===== config.mk =====
export PLATFORM = asap7
export DESIGN_NAME = hazard_ctrl
export DESIGN_NICKNAME = d
export VERILOG_FILES = /design/src/rtl/hazard_ctrl_pkg.sv /design/src/rtl/hazard_ctrl_fwd_select.sv /design/src/rtl/hazard_ctrl.sv
export SDC_FILE = /design/constraint.sdc
export NUM_CORES = 1
export LEC_CHECK = 0
export BUFFER_PORTS_ARGS = -buffer_cell BUFx2_ASAP7_75t_R
export CORE_MARGIN = 1
export CORE_UTILIZATION = 48
export CORNER = BC
export CTS_CLUSTER_SIZE = 8
export DETAILED_ROUTE_END_ITERATION = 7
export HOLD_SLACK_MARGIN = 10.0
export PLACE_DENSITY = 0.85
export SLEW_MARGIN = 20
export SYNTH_ARGS = -nofsm -noshare
export SYNTH_HDL_FRONTEND = slang
export SYNTH_HIERARCHICAL = 1
export SYNTH_MINIMUM_KEEP_SIZE = 0
export SYNTH_SLANG_ARGS = --single-unit

===== constraint.sdc =====
# times in ps, capacitances in fF
create_clock -name clk -period 250 [get_ports clk]
set_input_delay 25 -clock clk [delete_from_list [all_inputs] [get_ports clk]]
set_output_delay 25 -clock clk [all_outputs]
set_load 1 [all_outputs]

===== src/rtl/hazard_ctrl_pkg.sv =====
// Shared definitions for the pipeline hazard controller: forwarding-select
// encodings, sequencer states and the legal memory-latency range.
package hazard_ctrl_pkg;

  // ALU operand source select driven into the execute-stage operand muxes.
  typedef enum logic [1:0] {
    FWD_RF    = 2'b00,  // register-file read data
    FWD_MEMWB = 2'b01,  // MEM/WB write-back data
    FWD_EXMEM = 2'b10   // EX/MEM ALU result
  } fwd_sel_e;

  // Sequencer states: normal flow, or frozen behind a multi-cycle memory access.
  typedef enum logic {
    ST_RUN      = 1'b0,
    ST_MEM_WAIT = 1'b1
  } hz_state_e;

  // Legal data-memory latency range; the wait counter is 4 bits wide.
  localparam int MEM_LATENCY_MIN = 1;
  localparam int MEM_LATENCY_MAX = 16;

endpackage


===== src/rtl/hazard_ctrl_fwd_select.sv =====
// Combinational forwarding unit for one ALU operand. The youngest producer
// (EX/MEM) wins over MEM/WB, and register 0 is never forwarded.
module fwd_select
  import hazard_ctrl_pkg::*;
#(
  parameter int RA_W = 5
) (
  input  logic [RA_W-1:0] src,
  input  logic            mem_we,
  input  logic [RA_W-1:0] mem_dst,
  input  logic            wb_we,
  input  logic [RA_W-1:0] wb_dst,
  output logic [1:0]      sel
);

  // Priority select of the operand source.
  always_comb begin
    // NOTE: assign a default first so every path drives sel and no latch is inferred.
    sel = FWD_RF;
    if (mem_we && (mem_dst != '0) && (mem_dst == src)) begin
      sel = FWD_EXMEM;
    end else if (wb_we && (wb_dst != '0) && (wb_dst == src)) begin
      sel = FWD_MEMWB;
    end
  end

endmodule


===== src/rtl/hazard_ctrl.sv =====
// Central pipeline sequencer for the 5-stage core: operand forwarding,
// load-use stalls, branch flushes, memory-access freeze and a stall counter.
module hazard_ctrl
  import hazard_ctrl_pkg::*;
#(
  parameter int MEM_LATENCY = 1,
  parameter int RA_W        = 5
) (
  input  logic            clk,
  input  logic            rst,
  input  logic [RA_W-1:0] id_rs,
  input  logic [RA_W-1:0] id_rt,
  input  logic            id_uses_rt,
  input  logic [RA_W-1:0] ex_rs,
  input  logic [RA_W-1:0] ex_rt,
  input  logic            ex_mem_read,
  input  logic [RA_W-1:0] ex_dst,
  input  logic            mem_reg_write,
  input  logic [RA_W-1:0] mem_dst,
  input  logic            mem_access,
  input  logic            wb_reg_write,
  input  logic [RA_W-1:0] wb_dst,
  input  logic            branch_taken,
  output logic            pc_write,
  output logic            ifid_write,
  output logic            ifid_flush,
  output logic            idex_bubble,
  output logic            pipe_hold,
  output logic [1:0]      fwd_a,
  output logic [1:0]      fwd_b,
  output logic [31:0]     stall_cycles
);

  if ((MEM_LATENCY < MEM_LATENCY_MIN) || (MEM_LATENCY > MEM_LATENCY_MAX)) begin : g_bad_latency
    $error("hazard_ctrl: MEM_LATENCY out of range");
  end

  // A single-cycle memory never freezes the pipeline.
  localparam bit         FREEZE_EN = (MEM_LATENCY > 1);
  // The entry cycle is the first hold cycle, so the counter covers the rest.
  localparam logic [3:0] WAIT_INIT = FREEZE_EN ? 4'(MEM_LATENCY - 2) : 4'd0;

  hz_state_e  state;
  logic [3:0] cnt;
  logic       luse;
  logic       start_wait;
  logic [1:0] sel_a;
  logic [1:0] sel_b;

  fwd_select #(.RA_W(RA_W)) u_fwd_a (
    .src     (ex_rs),
    .mem_we  (mem_reg_write),
    .mem_dst (mem_dst),
    .wb_we   (wb_reg_write),
    .wb_dst  (wb_dst),
    .sel     (sel_a)
  );

  fwd_select #(.RA_W(RA_W)) u_fwd_b (
    .src     (ex_rt),
    .mem_we  (mem_reg_write),
    .mem_dst (mem_dst),
    .wb_we   (wb_reg_write),
    .wb_dst  (wb_dst),
    .sel     (sel_b)
  );

  // Forwarding stays live during hold; only reset forces the regfile source.
  assign fwd_a = rst ? FWD_RF : sel_a;
  assign fwd_b = rst ? FWD_RF : sel_b;

  // Load in EX whose destination feeds a source of the instruction in ID.
  assign luse = ex_mem_read && (ex_dst != '0) &&
                ((ex_dst == id_rs) || (id_uses_rt && (ex_dst == id_rt)));

  // Pipeline control: freeze > flush > load-use stall > normal flow.
  always_comb begin
    pc_write    = 1'b1;
    ifid_write  = 1'b1;
    ifid_flush  = 1'b0;
    idex_bubble = 1'b0;
    pipe_hold   = 1'b0;
    start_wait  = 1'b0;
    if (rst) begin
      // Reset holds the defaults: fetch enabled, nothing flushed or frozen.
    end else if ((state == ST_MEM_WAIT) && (cnt != 4'd0)) begin
      pipe_hold  = 1'b1;
      pc_write   = 1'b0;
      ifid_write = 1'b0;
    end else if ((state == ST_RUN) && mem_access && FREEZE_EN) begin
      // The release cycle (MEM_WAIT, cnt==0) skips this branch, so the
      // access still sitting in EX/MEM does not re-trigger the wait.
      pipe_hold  = 1'b1;
      pc_write   = 1'b0;
      ifid_write = 1'b0;
      start_wait = 1'b1;
    end else if (branch_taken) begin
      ifid_flush  = 1'b1;
      idex_bubble = 1'b1;
    end else if (luse) begin
      pc_write    = 1'b0;
      ifid_write  = 1'b0;
      idex_bubble = 1'b1;
    end
  end

  // Sequencer state, wait counter and saturating stall-cycle counter.
  always_ff @(posedge clk) begin
    // NOTE: non-blocking assignments keep every register updating from pre-edge values.
    if (rst) begin
      state        <= ST_RUN;
      cnt          <= 4'd0;
      stall_cycles <= 32'd0;
    end else begin
      case (state)
        ST_RUN: begin
          if (start_wait) begin
            state <= ST_MEM_WAIT;
            cnt   <= WAIT_INIT;
          end
        end
        ST_MEM_WAIT: begin
          if (cnt != 4'd0) begin
            cnt <= cnt - 4'd1;
          end else begin
            state <= ST_RUN;
          end
        end
        default: state <= ST_RUN;
      endcase
      if (!pc_write && (stall_cycles != 32'hFFFF_FFFF)) begin
        stall_cycles <= stall_cycles + 32'd1;
      end
    end
  end

endmodule

==> Implementation_results.wiki, run 1 <==
{| class="wikitable"
! Metric !! Value
|-
| Share of synthesized flip-flops with an asynchronous set or reset || 0%
|-
| Pin count of the biggest net entering global routing || 45
|-
| Total power consumption of the routed design || approximately 0.41 mW
|-
| Clock latency on the worst-skew pair || 39 ps
|-
| Global-route wire length before repair || around 1300 µm
|-
| Worst Setup End Kind || flip-flop
|-
| Post-layout net count || 450
|-
| Clock input transition at the sequential cells of the worst setup and hold paths || 26 ps
|-
| Count of fill cells added during filler insertion || 393
|-
| H-tree level count || 2
|-
| Post-route antenna net violation count || 0
|-
| Area growth from synthesis to final layout || 26.7%
|-
| Synthesized flop and latch total || 37
|-
| Effective utilization at floorplan || around half
|-
| Max Buffers Root-to-Sink || 2
|-
| Mean cell area of the mapped netlist || 0.120 µm²
|-
| Commonest register cell after synthesis || DFFHQNx1_ASAP7_75t_R
|-
| Lkg Pwr || 32.0 nW
|-
| Total GRT Usage || 8.56%
|-
| Routability-driven placement congestion ratio || around 0.57
|-
| Number of buffers added by the clock tree synthesis step || 5
|-
| P_int || 0.308 mW
|-
| Final critical path time including I/O delays and setup || approximately 250 ps
|-
| CP startpoint kind || flip-flop
|-
| Number of nets produced by synthesis || 349
|-
| Total power per unit cell area || between 8000 and 9000 nW/µm²
|-
| Setup clock skew after layout || 4.38 ps
|-
| Worst min path class || primary input to flip-flop
|-
| Detailed-route DRC error count || 0
|-
| Most frequent cells in the layout || BUFx2_ASAP7_75t_R (90), INVx1_ASAP7_75t_R (41), DFFHQNx1_ASAP7_75t_R (37)
|-
| Row count || 32
|-
| Setup repair after global routing missed its margin || true
|-
| Sw Share || 25.4%
|-
| Req. time, crit path || between 200 and 300 ps
|-
| Wire length per cell || 1.66 µm
|-
| Highest clock rate || 4020 MHz
|-
| Worst endpoint data arrival time || 279 ps
|-
| Global route total overflow || 0
|-
| Max-cap violations || 0
|-
| Critical path peak fanout || 7
|-
| Number of max-slew violations in the final report || 0
|-
| Proportion of power drawn by flip-flops and latches || between 50 and 60%
|-
| Root Buffer Master || BUFx2_ASAP7_75t_R
|-
| Clock group share of total power || 29.1%
|-
| Post-synthesis instance total || 306
|-
| Worst voltage drop across the vdd grid || 3.13 mV
|-
| Diode count || 0
|-
| Vias in the first global route || 3,044
|-
| Die Span X || 10.7 µm
|-
| Worst slew margin || 79.9%
|-
| Net switching power || 0.105 mW
|-
| Final cycle utilization of the critical path || 99.4%
|-
| Drt initial violations || 105
|-
| Count of synthesis-stage warnings from yosys || 34
|-
| Hpwl dp || 633 µm
|-
| Count of input and output buffers || 82
|-
| Total wirelength of the detailed-routed design || 783 µm
|-
| Die outline height || 10.7 µm
|-
| Count of placed standard cells in the final layout, fillers left out || 472
|-
| Number of iterations in the first detailed-routing pass || 4
|-
| Status || finished, final reports clean
|-
| FF+latch area || ~11 µm²
|-
| Clock sinks || 37
|-
| Final Instance Area || 46.4 µm²
|-
| Post-placement cell area || ~46 µm²
|-
| Mean number of vias per cell || between 6 and 7
|-
| # placed instances || about 460
|-
| Clock tree from TritonCTS || done
|-
| I/O pin total || 84
|-
| Sequential-to-total area share from yosys stat || 29.5%
|-
| Final setup violating endpoints || 0
|-
| Die footprint || 115 µm²
|-
| Combinational Power Share || 17.3%
|-
| Number of hold violations in the final report || 0
|-
| Vias after detailed routing || 3,126
|-
| Area of the placeable core || 75.1 µm²
|-
| Fraction of final layout cells with drive strength greater than 1 || between 40% and 50%
|-
| Footprint of the multi-input gates || 22.8 µm²
|-
| Classification of the worst setup path || flip-flop to flip-flop
|-
| Count of distinct cell types in the synthesized netlist || 31
|-
| Post-Synthesis Cell Area || 36.6 µm²
|-
| Commonest non-fill, non-tap cell in the layout || BUFx2_ASAP7_75t_R
|-
| Slew of the pin with the lowest slew margin || 64.5 ps
|}
-- state kept, by name, summed over array words and instances (netlist names) --
name / cells
stall_cycles: 32
cnt: 4
state: 1
-- power by group through the flow --
stage	clock network, mW	logic [mW]	registers (mW)
3_5_place_dp	0	0.0708	0.231
4_1_cts	0.121	0.0716	0.221
6_report	0.120	0.0714	0.221
3_3_place_gp	0	0.0698	0.231
2_1_floorplan	0	0.0446	0.231
5_1_grt	0.127	0.0742	0.222
-- final cells by class --
class | count | share of cell area, %
clock buffers | 7 | 1.19
flip-flops and latches | 37 | 23.3
clock inverters | 1 | 0.157
well taps | 64 | 4.02
repair buffers | 109 | 18.2
inverters | 42 | 3.99
multi-input cells | 212 | 49.2
-- cell families (layout without fill, tap and decap cells) --
family,count (synthesis),after routing,share of synthesized area (%)
DFF,37,37,29.5
xor gates and xnor gates,27,27,12.1
and+or+nand+nor,132,132,35.3
buffers and inverters,57,159,8.24
AOI/OAI and AO/OA,53,53,15.0
-- what timing repair did --
action | CTS | global route
setup buffers | 0 | 1
hold buffers | 2 | 0
endpoints found under the hold margin | 2 | 0
setup endpoints to repair | 0 | 9
resized for setup | 0 | 2
-- final timing paths --
path                                  startpoint          endpoint  slack [ps]  cells past startpoint
worst max-delay path            stall_cycles[11]  stall_cycles[16]           1                      7
worst min-delay path                         rst            cnt[0]          19                      4
worst min register to register            cnt[3]            cnt[3]          39                      1
worst max register to register  stall_cycles[11]  stall_cycles[16]           1                      7
-- Yosys cell counts (2+ instances only) --
master                 n  area, µm²
INVx1_ASAP7_75t_R     42       1.84
DFFHQNx1_ASAP7_75t_R  37       10.8
AND3x1_ASAP7_75t_R    33       2.89
AO21x1_ASAP7_75t_R    33       2.89
XNOR2x2_ASAP7_75t_R   21       3.37
AND2x2_ASAP7_75t_R    15       1.31
NAND2x1_ASAP7_75t_R   15       1.31
BUFx2_ASAP7_75t_R     13      0.948
NOR2x1_ASAP7_75t_R    13       1.14
OR4x1_ASAP7_75t_R     11       1.12
AOI21x1_ASAP7_75t_R   10       1.17
AND4x1_ASAP7_75t_R     8      0.816
AND5x1_ASAP7_75t_R     8      0.933
OR3x1_ASAP7_75t_R      7      0.612
OR5x1_ASAP7_75t_R      7      0.816
XNOR2x1_ASAP7_75t_R    6       1.05
OA21x2_ASAP7_75t_R     4      0.408
AND4x2_ASAP7_75t_R     3      0.350
NAND3x1_ASAP7_75t_R    3      0.481
AND3x2_ASAP7_75t_R     2      0.204
AOI211x1_ASAP7_75t_R   2      0.350
NOR2x2_ASAP7_75t_R     2      0.292
NOR3x1_ASAP7_75t_R     2      0.321
OR2x2_ASAP7_75t_R      2      0.175
-- critical path, stage by stage, from the launching register on --
cell and delay [ps]:
DFFHQNx1_ASAP7_75t_R 48, OR5x1_ASAP7_75t_R 38, OR5x1_ASAP7_75t_R 35, OR5x1_ASAP7_75t_R 38, BUFx3_ASAP7_75t_R 21, AND2x4_ASAP7_75t_R 18
NAND3x1_ASAP7_75t_R 17, AND3x2_ASAP7_75t_R 23
-- routing by layer --
layer	part of all wire [%]	routed length (µm)	vias up	global-route usage (%)
M5	4.7	37	2	2.68
M3	48	374	210	17.2
M4	13	99	41	3.84
M2	35	272	1626	18.1
M7	0	0	-	0
M6	0	0	0	0
M1	-	-	1247	-
-- through the flow --
stage / utilization (%) / hold WS (ps) / setup TNS, ps / worst slack [ps]
2_1_floorplan: - / 36.0 / 0 / 1.11
3_3_place_gp: 60.6 / 37.4 / 0 / 5.29
5_1_grt: 61.8 / 18.0 / -4.62 / -2.50
6_report: 61.8 / 19.3 / 0 / 1.47
3_5_place_dp: 60.6 / 38.7 / 0 / 3.89
4_1_cts: 61.6 / 19.0 / 0 / 1.62
(Power assumes the default switching activity.)
==> run 2: changes to the inputs <==
ABC_AREA = 1   (was not set)
CORE_UTILIZATION = 51   (was 48)
PLACE_DENSITY = 0.86   (was 0.85)
==> run 2 against run 1 <==
Net effect: total power grew 19%; die area grew 22%; routed wire length grew 14%; critical path type unchanged.
==> Implementation_results.wiki, run 2 <==
{| class="wikitable"
! Metric !! Value
|-
| Post-synth top area share || 21.7%
|-
| GR Util M4 || under 10%
|-
| Routability-driven placement congestion ratio || 0.553
|-
| Setup clock skew after layout || 4.06 ps
|-
| Final cycle utilization of the critical path || 95.9%
|-
| Classification of the worst setup path || flip-flop to flip-flop
|-
| Post-route antenna net violation count || 0
|-
| Max FFs per register || 32
|-
| Diode count || 0
|-
| Number of hold violations in the final report || 0
|-
| Critical path peak fanout || 17
|-
| Busiest grt layer || M3
|-
| DRT M2 WL || 300 µm
|-
| Most frequent cells in the layout || BUFx2_ASAP7_75t_R (87), INVx1_ASAP7_75t_R (56), NOR2x1_ASAP7_75t_R (54)
|-
| Routing usage on M3 || ~18%
|-
| Root Buffer Master || BUFx2_ASAP7_75t_R
|-
| Area growth from synthesis to final layout || 18.1%
|-
| Row count || 36
|-
| Number of iterations in the first detailed-routing pass || 2
|-
| Clock tree from TritonCTS || done
|-
| Worst endpoint data arrival time || between 200 and 300 ps
|-
| Top-count cell post-synth || INVx1_ASAP7_75t_R
|-
| Die footprint || 141 µm²
|-
| Cell repeated most along the worst path || NOR3x2_ASAP7_75t_R
|-
| CP cell instances || NOR2x2, NAND2x2, NOR3x2, NAND3x2, NOR3x2, NOR2x1, BUFx4f, NAND2x1, AOI21x1
|-
| Total power per unit cell area || 8350 nW/µm²
|-
| Mean cell area of the mapped netlist || 0.122 µm²
|-
| Status || finished, final reports clean
|-
| Commonest register cell after synthesis || DFFHQNx1_ASAP7_75t_R
|-
| Number of nets produced by synthesis || around 450
|-
| Number of max-slew violations in the final report || 0
|-
| Setup repair after global routing missed its margin || false
|-
| Lkg Pwr || 37.6 nW
|-
| Total wirelength of the detailed-routed design || 895 µm
|-
| Count of distinct cell types in the synthesized netlist || 26
|-
| Final critical path time including I/O delays and setup || around 240 ps
|-
| M4 wire len || between 80 and 90 µm
|-
| Final setup violating endpoints || 0
|-
| Worst R2R Path Depth || 9
|-
| Total GRT Usage || 8.17%
|-
| Util after Layout || 61.5%
|-
| Slowest cell on the critical path || DFFHQNx1_ASAP7_75t_R
|-
| Endpoint of the lowest-slack register-to-register path || stall_cycles[23]
|-
| Mean number of vias per cell || ~6
|-
| Detailed-route DRC error count || 0
|-
| Drt initial violations || 29
|-
| Sequential-to-total area share from yosys stat || 21.7%
|-
| Footprint of the multi-input gates || 35.3 µm²
|-
| Count of fill cells added during filler insertion || 513
|-
| Global routing M2 resource utilization || about 16%
|-
| FF+latch area || between 10 and 15 µm²
|-
| Global-route wire length before repair || around 1500 µm
|-
| Max-cap violations || 0
|-
| Highest clock rate || between 4000 and 5000 MHz
|-
| Largest registers ranked by flip-flop count || stall_cycles (32), cnt (4), state (1)
|-
| I/O pin total || 84
|-
| Worst voltage drop across the vdd grid || around 3.8 mV
|-
| Wire length per cell || 1.58 µm
|-
| Fraction of final layout cells with drive strength greater than 1 || 35.3%
|-
| TNS Setup || 0 ps
|-
| CP startpoint kind || flip-flop
|-
| Req. time, crit path || approximately 280 ps
|-
| Die outline height || 11.9 µm
|-
| Effective utilization at floorplan || a little over half
|-
| Area of the placeable core || 95.5 µm²
|-
| Max Buffers Root-to-Sink || 2
|-
| Worst min path class || primary input to flip-flop
|-
| H-tree level count || 2
|-
| Synthesized flop and latch total || 37
|-
| Critical hold path startpoint || branch_taken
|-
| Die Span X || about 12 µm
|-
| Destination of the worst hold path || stall_cycles[31]
|-
| Register containing the most flip-flops in the final layout || stall_cycles
|-
| Number of buffers added by the clock tree synthesis step || 5
|-
| Synth cell count leaders || INVx1_ASAP7_75t_R (56), NOR2x1_ASAP7_75t_R (54), NAND2x1_ASAP7_75t_R (51)
|-
| Commonest non-fill, non-tap cell in the layout || BUFx2_ASAP7_75t_R
|-
| Vias in the first global route || 3,579
|-
| Post-synthesis instance total || 409
|-
| Clock latency on the worst-skew pair || 40 ps
|-
| Reg-to-reg critical path startpoint || stall_cycles[0]
|-
| Share of synthesized flip-flops with an asynchronous set or reset || 0%
|-
| Clock sinks || 37
|-
| Clock input transition at the sequential cells of the worst setup and hold paths || 28 ps
|-
| Worst Setup End Kind || flip-flop
|-
| Worst slew margin || 67.6%
|-
| Slew of the pin with the lowest slew margin || 104 ps
|-
| Count of hold-fix buffers inserted at cts || 0
|-
| Worst hold path stage count || 6
|-
| Global route total overflow || 0
|-
| Pin count of the biggest net entering global routing || 34
|-
| Count of synthesis-stage warnings from yosys || 34
|-
| Detailed-routed wire length on M3 || 461 µm
|-
| Post-layout net count || 538
|-
| Synth area leaders || DFFHQNx1_ASAP7_75t_R (22%), XOR2x2_ASAP7_75t_R (11%), AOI21x1_ASAP7_75t_R (11%)
|-
| Hpwl dp || 744 µm
|-
| Count of input and output buffers || 82
|-
| Post-Synthesis Cell Area || 49.7 µm²
|-
| Slowest Stage Delay on Critical Path || 55 ps
|-
| Register-to-register setup slack || between 10 and 15 ps
|-
| Cell type with the highest aggregate area in the netlist || DFFHQNx1_ASAP7_75t_R
|-
| Vias after detailed routing || 3,470
|}
[run 2: how the worst max path moves through the flow]
| stage | start | to | slack (ps) | cells past startpoint |
|---|---|---|---|---|
| final | stall_cycles[0] | stall_cycles[23] | 10 | 9 |
| after global routing | stall_cycles[0] | stall_cycles[26] | 1 | 9 |
| after CTS | cnt[0] | pc_write | 3 | 6 |
| after detailed placement | stall_cycles[3] | stall_cycles[30] | 12 | 10 |
| after global placement | stall_cycles[0] | stall_cycles[28] | 15 | 10 |
| after floorplan | stall_cycles[3] | stall_cycles[12] | 19 | 10 |
[run 2: cell type report]
cell class                 count  share of cell area [%]
inverter                      57                    4.27
clock inverter                 1                   0.124
timing repair buffer          93                    12.0
clock buffer                   7                    1.56
multi-input combinational    301                    60.1
sequential                    37                    18.4
tap                           72                    3.57
[run 2: repair_timing]
action	4_1_cts	5_1_grt
gates resized for setup	0	3
setup endpoints to repair	0	19
setup buffers	0	2
[run 2: per-layer routing]
metal / vias up / share of wire [%]
M1: 1444 / -
M2: 1804 / 34
M3: 166 / 52
M4: 56 / 9.1
M5: 0 / 5.7
M6: 0 / 0
M7: - / 0
[run 2: cells by family (layout without fill, tap and decap cells)]
family,after synthesis,count (layout),synth area share (%)
flip-flops,37,37,21.7
buffers and inverters,71,158,7.39
AO/OA/AOI/OAI,97,97,22.4
AND/OR/NAND/NOR,161,161,34.5
XOR/XNOR,43,43,14.1
[run 2: per-stage QoR]
step                      hold slack (ps)  instance area, µm²  power, mW  std cells  worst slack, ps
after global routing                 21.9                58.7      0.503        568            0.988
after global placement               36.4                57.5      0.324        558             14.7
after detailed placement             37.3                57.5      0.325        558             11.7
after floorplan                      35.3                49.7      0.297        409             18.9
after CTS                            21.5                58.5      0.492        566             3.04
final                                22.3                58.7      0.490        568             10.3
[run 2: power by group]
group	leakage (nW)	internal [mW]	switching [mW]	total [mW]
clock	0.810	0.0919	0.0824	0.174
combinational	30.7	0.0437	0.0503	0.0940
sequential	6.11	0.222	0.000194	0.222
[run 2: worst max-delay path: cells and delay by family, from the launching register on]
kind / cells / cell delay [ps]
AOI/OAI and AO/OA: 1 / 10
and+or+nand+nor: 7 / 129
buffers and inverters: 1 / 28
DFF: 1 / 55
==> run 3: changes to the inputs <==
CORE_ASPECT_RATIO = 1.2   (was not set)
CTS_BUF_LIST = BUFx16f_ASAP7_75t_R   (was not set)
==> run 3 against run 2 <==
Net effect: utilization rose by 1.6 points; die area rose by 0.11%; register-to-register slack barely moved; global-route usage fell by 0.12 points; hold slack improved by 9.7 ps; first-iteration DRC count rose by 10%; critical path depth rose by 1; clock skew fell by 2.2 ps; critical path type unchanged; cell count rose by 0.70%.
==> Implementation_results.wiki, run 3 (synthesized netlist as in run 2, its figures left out) <==
{| class="wikitable"
! Metric !! Value
|-
| Status || finished, final reports clean
|-
| Max Buffers Root-to-Sink || 2
|-
| Mean number of vias per cell || 6.04
|-
| Most frequent cells in the layout || BUFx2_ASAP7_75t_R (82), INVx1_ASAP7_75t_R (57), NOR2x1_ASAP7_75t_R (54)
|-
| Post-route antenna net violation count || 0
|-
| Detailed-route DRC error count || 0
|-
| Post-layout net count || 537
|-
| Number of max-slew violations in the final report || 0
|-
| Routability-driven placement congestion ratio || 0.539
|-
| Diode count || 0
|-
| Crit path setup slack, layout || slightly above 10 ps
|-
| Row count || 39
|-
| DRT M2 WL || 296 µm
|-
| M4 wire len || between 70 and 80 µm
|-
| Max-cap violations || 0
|-
| Final critical path time including I/O delays and setup || 240 ps
|-
| Worst endpoint data arrival time || 266 ps
|-
| Commonest non-fill, non-tap cell in the layout || BUFx2_ASAP7_75t_R
|-
| Worst slew margin || 65.9%
|-
| Number of iterations in the first detailed-routing pass || 3
|-
| Post-CTS Setup Bufs || 0
|-
| Count of input and output buffers || 82
|-
| Effective utilization at floorplan || 52.7%
|-
| Count of placed standard cells in the final layout, fillers left out || 572
|-
| Worst voltage drop across the vdd grid || between 4 and 5 mV
|-
| Wire length per cell || approximately 1.6 µm
|-
| Final cycle utilization of the critical path || a little over nine tenths
|-
| # placed instances || about 570
|-
| H-tree level count || 2
|-
| Total power per unit cell area || 10,100 nW/µm²
|-
| Req. time, crit path || 277 ps
|-
| Die outline height || about 13 µm
|-
| Slew of the pin with the lowest slew margin || 109 ps
|-
| CP cell instances || NOR2x2, NAND2x2, NOR3x2, NAND3x2, NOR3x2, BUFx4f, INVx1, NAND2x1, NOR2x1, NOR2x1
|-
| Number of buffers added by the clock tree synthesis step || 5
|-
| Die footprint || 141 µm²
|-
| Final setup violating endpoints || 0
|-
| Root Buffer Master || BUFx16f_ASAP7_75t_R
|-
| Worst Setup End Kind || flip-flop
|-
| CP startpoint kind || flip-flop
|-
| Max FFs per register || 32
|-
| Setup clock skew after layout || roughly 1.9 ps
|-
| Count of instances resized after the clock tree is built || 0
|-
| Die Span X || 11.0 µm
|-
| Drt initial violations || 32
|-
| Setup repair after global routing missed its margin || false
|-
| Vias after detailed routing || 3,454
|-
| Classification of the worst setup path || flip-flop to flip-flop
|-
| Clock input transition at the sequential cells of the worst setup and hold paths || slightly below 8 ps
|-
| Slowest Stage Delay on Critical Path || 50 ps
|-
| Worst min path class || primary input to flip-flop
|-
| Lkg Pwr || 38.2 nW
|-
| Global route total overflow || 0
|-
| Hpwl dp || between 700 and 800 µm
|-
| Clock sinks || 37
|-
| Global-route wire length before repair || 1510 µm
|-
| TNS Setup || 0 ps
|-
| Slowest cell on the critical path || DFFHQNx1_ASAP7_75t_R
|-
| Detailed-routed wire length on M3 || 465 µm
|-
| I/O pin total || 84
|-
| Count of hold-fix buffers inserted at cts || 0
|-
| Largest registers ranked by flip-flop count || stall_cycles (32), cnt (4), state (1)
|-
| Area of the placeable core || 94.4 µm²
|-
| Area growth from synthesis to final layout || 19.6%
|-
| Vias in the first global route || 3,529
|-
| Clock tree from TritonCTS || done
|-
| Critical path peak fanout || 20
|-
| Pin count of the biggest net entering global routing || 34
|-
| Final hold slack || 32.0 ps
|-
| Total GRT Usage || 8.05%
|-
| Number of hold violations in the final report || 0
|-
| Highest clock rate || approximately 4200 MHz
|-
| Pre-CTS setup slack || 1.21 ps
|-
| Register containing the most flip-flops in the final layout || stall_cycles
|-
| Clock latency on the worst-skew pair || approximately 31 ps
|-
| Fraction of final layout cells with drive strength greater than 1 || 34.8%
|-
| Total wirelength of the detailed-routed design || between 800 and 900 µm
|}
run 3: metrics by stage:
stage	power [mW]	instance area, µm²	util (%)
after floorplan	0.297	49.7	-
after global placement	0.324	57.8	61.2
after detailed placement	0.325	57.8	61.2
after CTS	0.602	59.5	63.0
after global routing	0.610	59.5	63.0
final	0.598	59.5	63.0
run 3: final timing paths:
path / cells after the start / slack, ps / end / startpoint
worst max-delay path: 10 / 10 / stall_cycles[30] / stall_cycles[0]
worst min-delay path: 3 / 32 / cnt[1] / rst
worst min register to register: 1 / 38 / cnt[3] / cnt[3]
worst max register to register: 10 / 10 / stall_cycles[30] / stall_cycles[0]
run 3: final cells by class:
type / count / area, µm²
Clock inverter: 2 / 0.102
Fill cell: 498 / 34.9
Inverter: 57 / 2.51
Clock buffer: 5 / 1.60
Sequential cell: 37 / 10.8
Timing Repair Buffer: 92 / 6.94
Multi-Input combinational cell: 301 / 35.3
Tap cell: 78 / 2.27
run 3: routing by layer:
layer	GRT usage [%]	part of all wire (%)	vias up
M6	0	0	0
M1	-	-	1444
M5	3.56	6.2	0
M4	2.84	8.4	55
M7	0	0	-
M2	14.6	33	1787
M3	18.0	52	168
run 3: worst max-delay path: cells and delay by family, from the launching register on:
family                 cells  cell delay [ps]
DFF                        1               50
and+or+nand+nor            8              134
buffers and inverters      2               45
run 3: report_power, final:
group / internal, mW / total [mW] / switching, mW / leakage [nW]
Clock: 0.184 / 0.279 / 0.0949 / 1.68
Combinational: 0.0436 / 0.0937 / 0.0500 / 30.4
Sequential: 0.226 / 0.226 / 0.000197 / 6.11
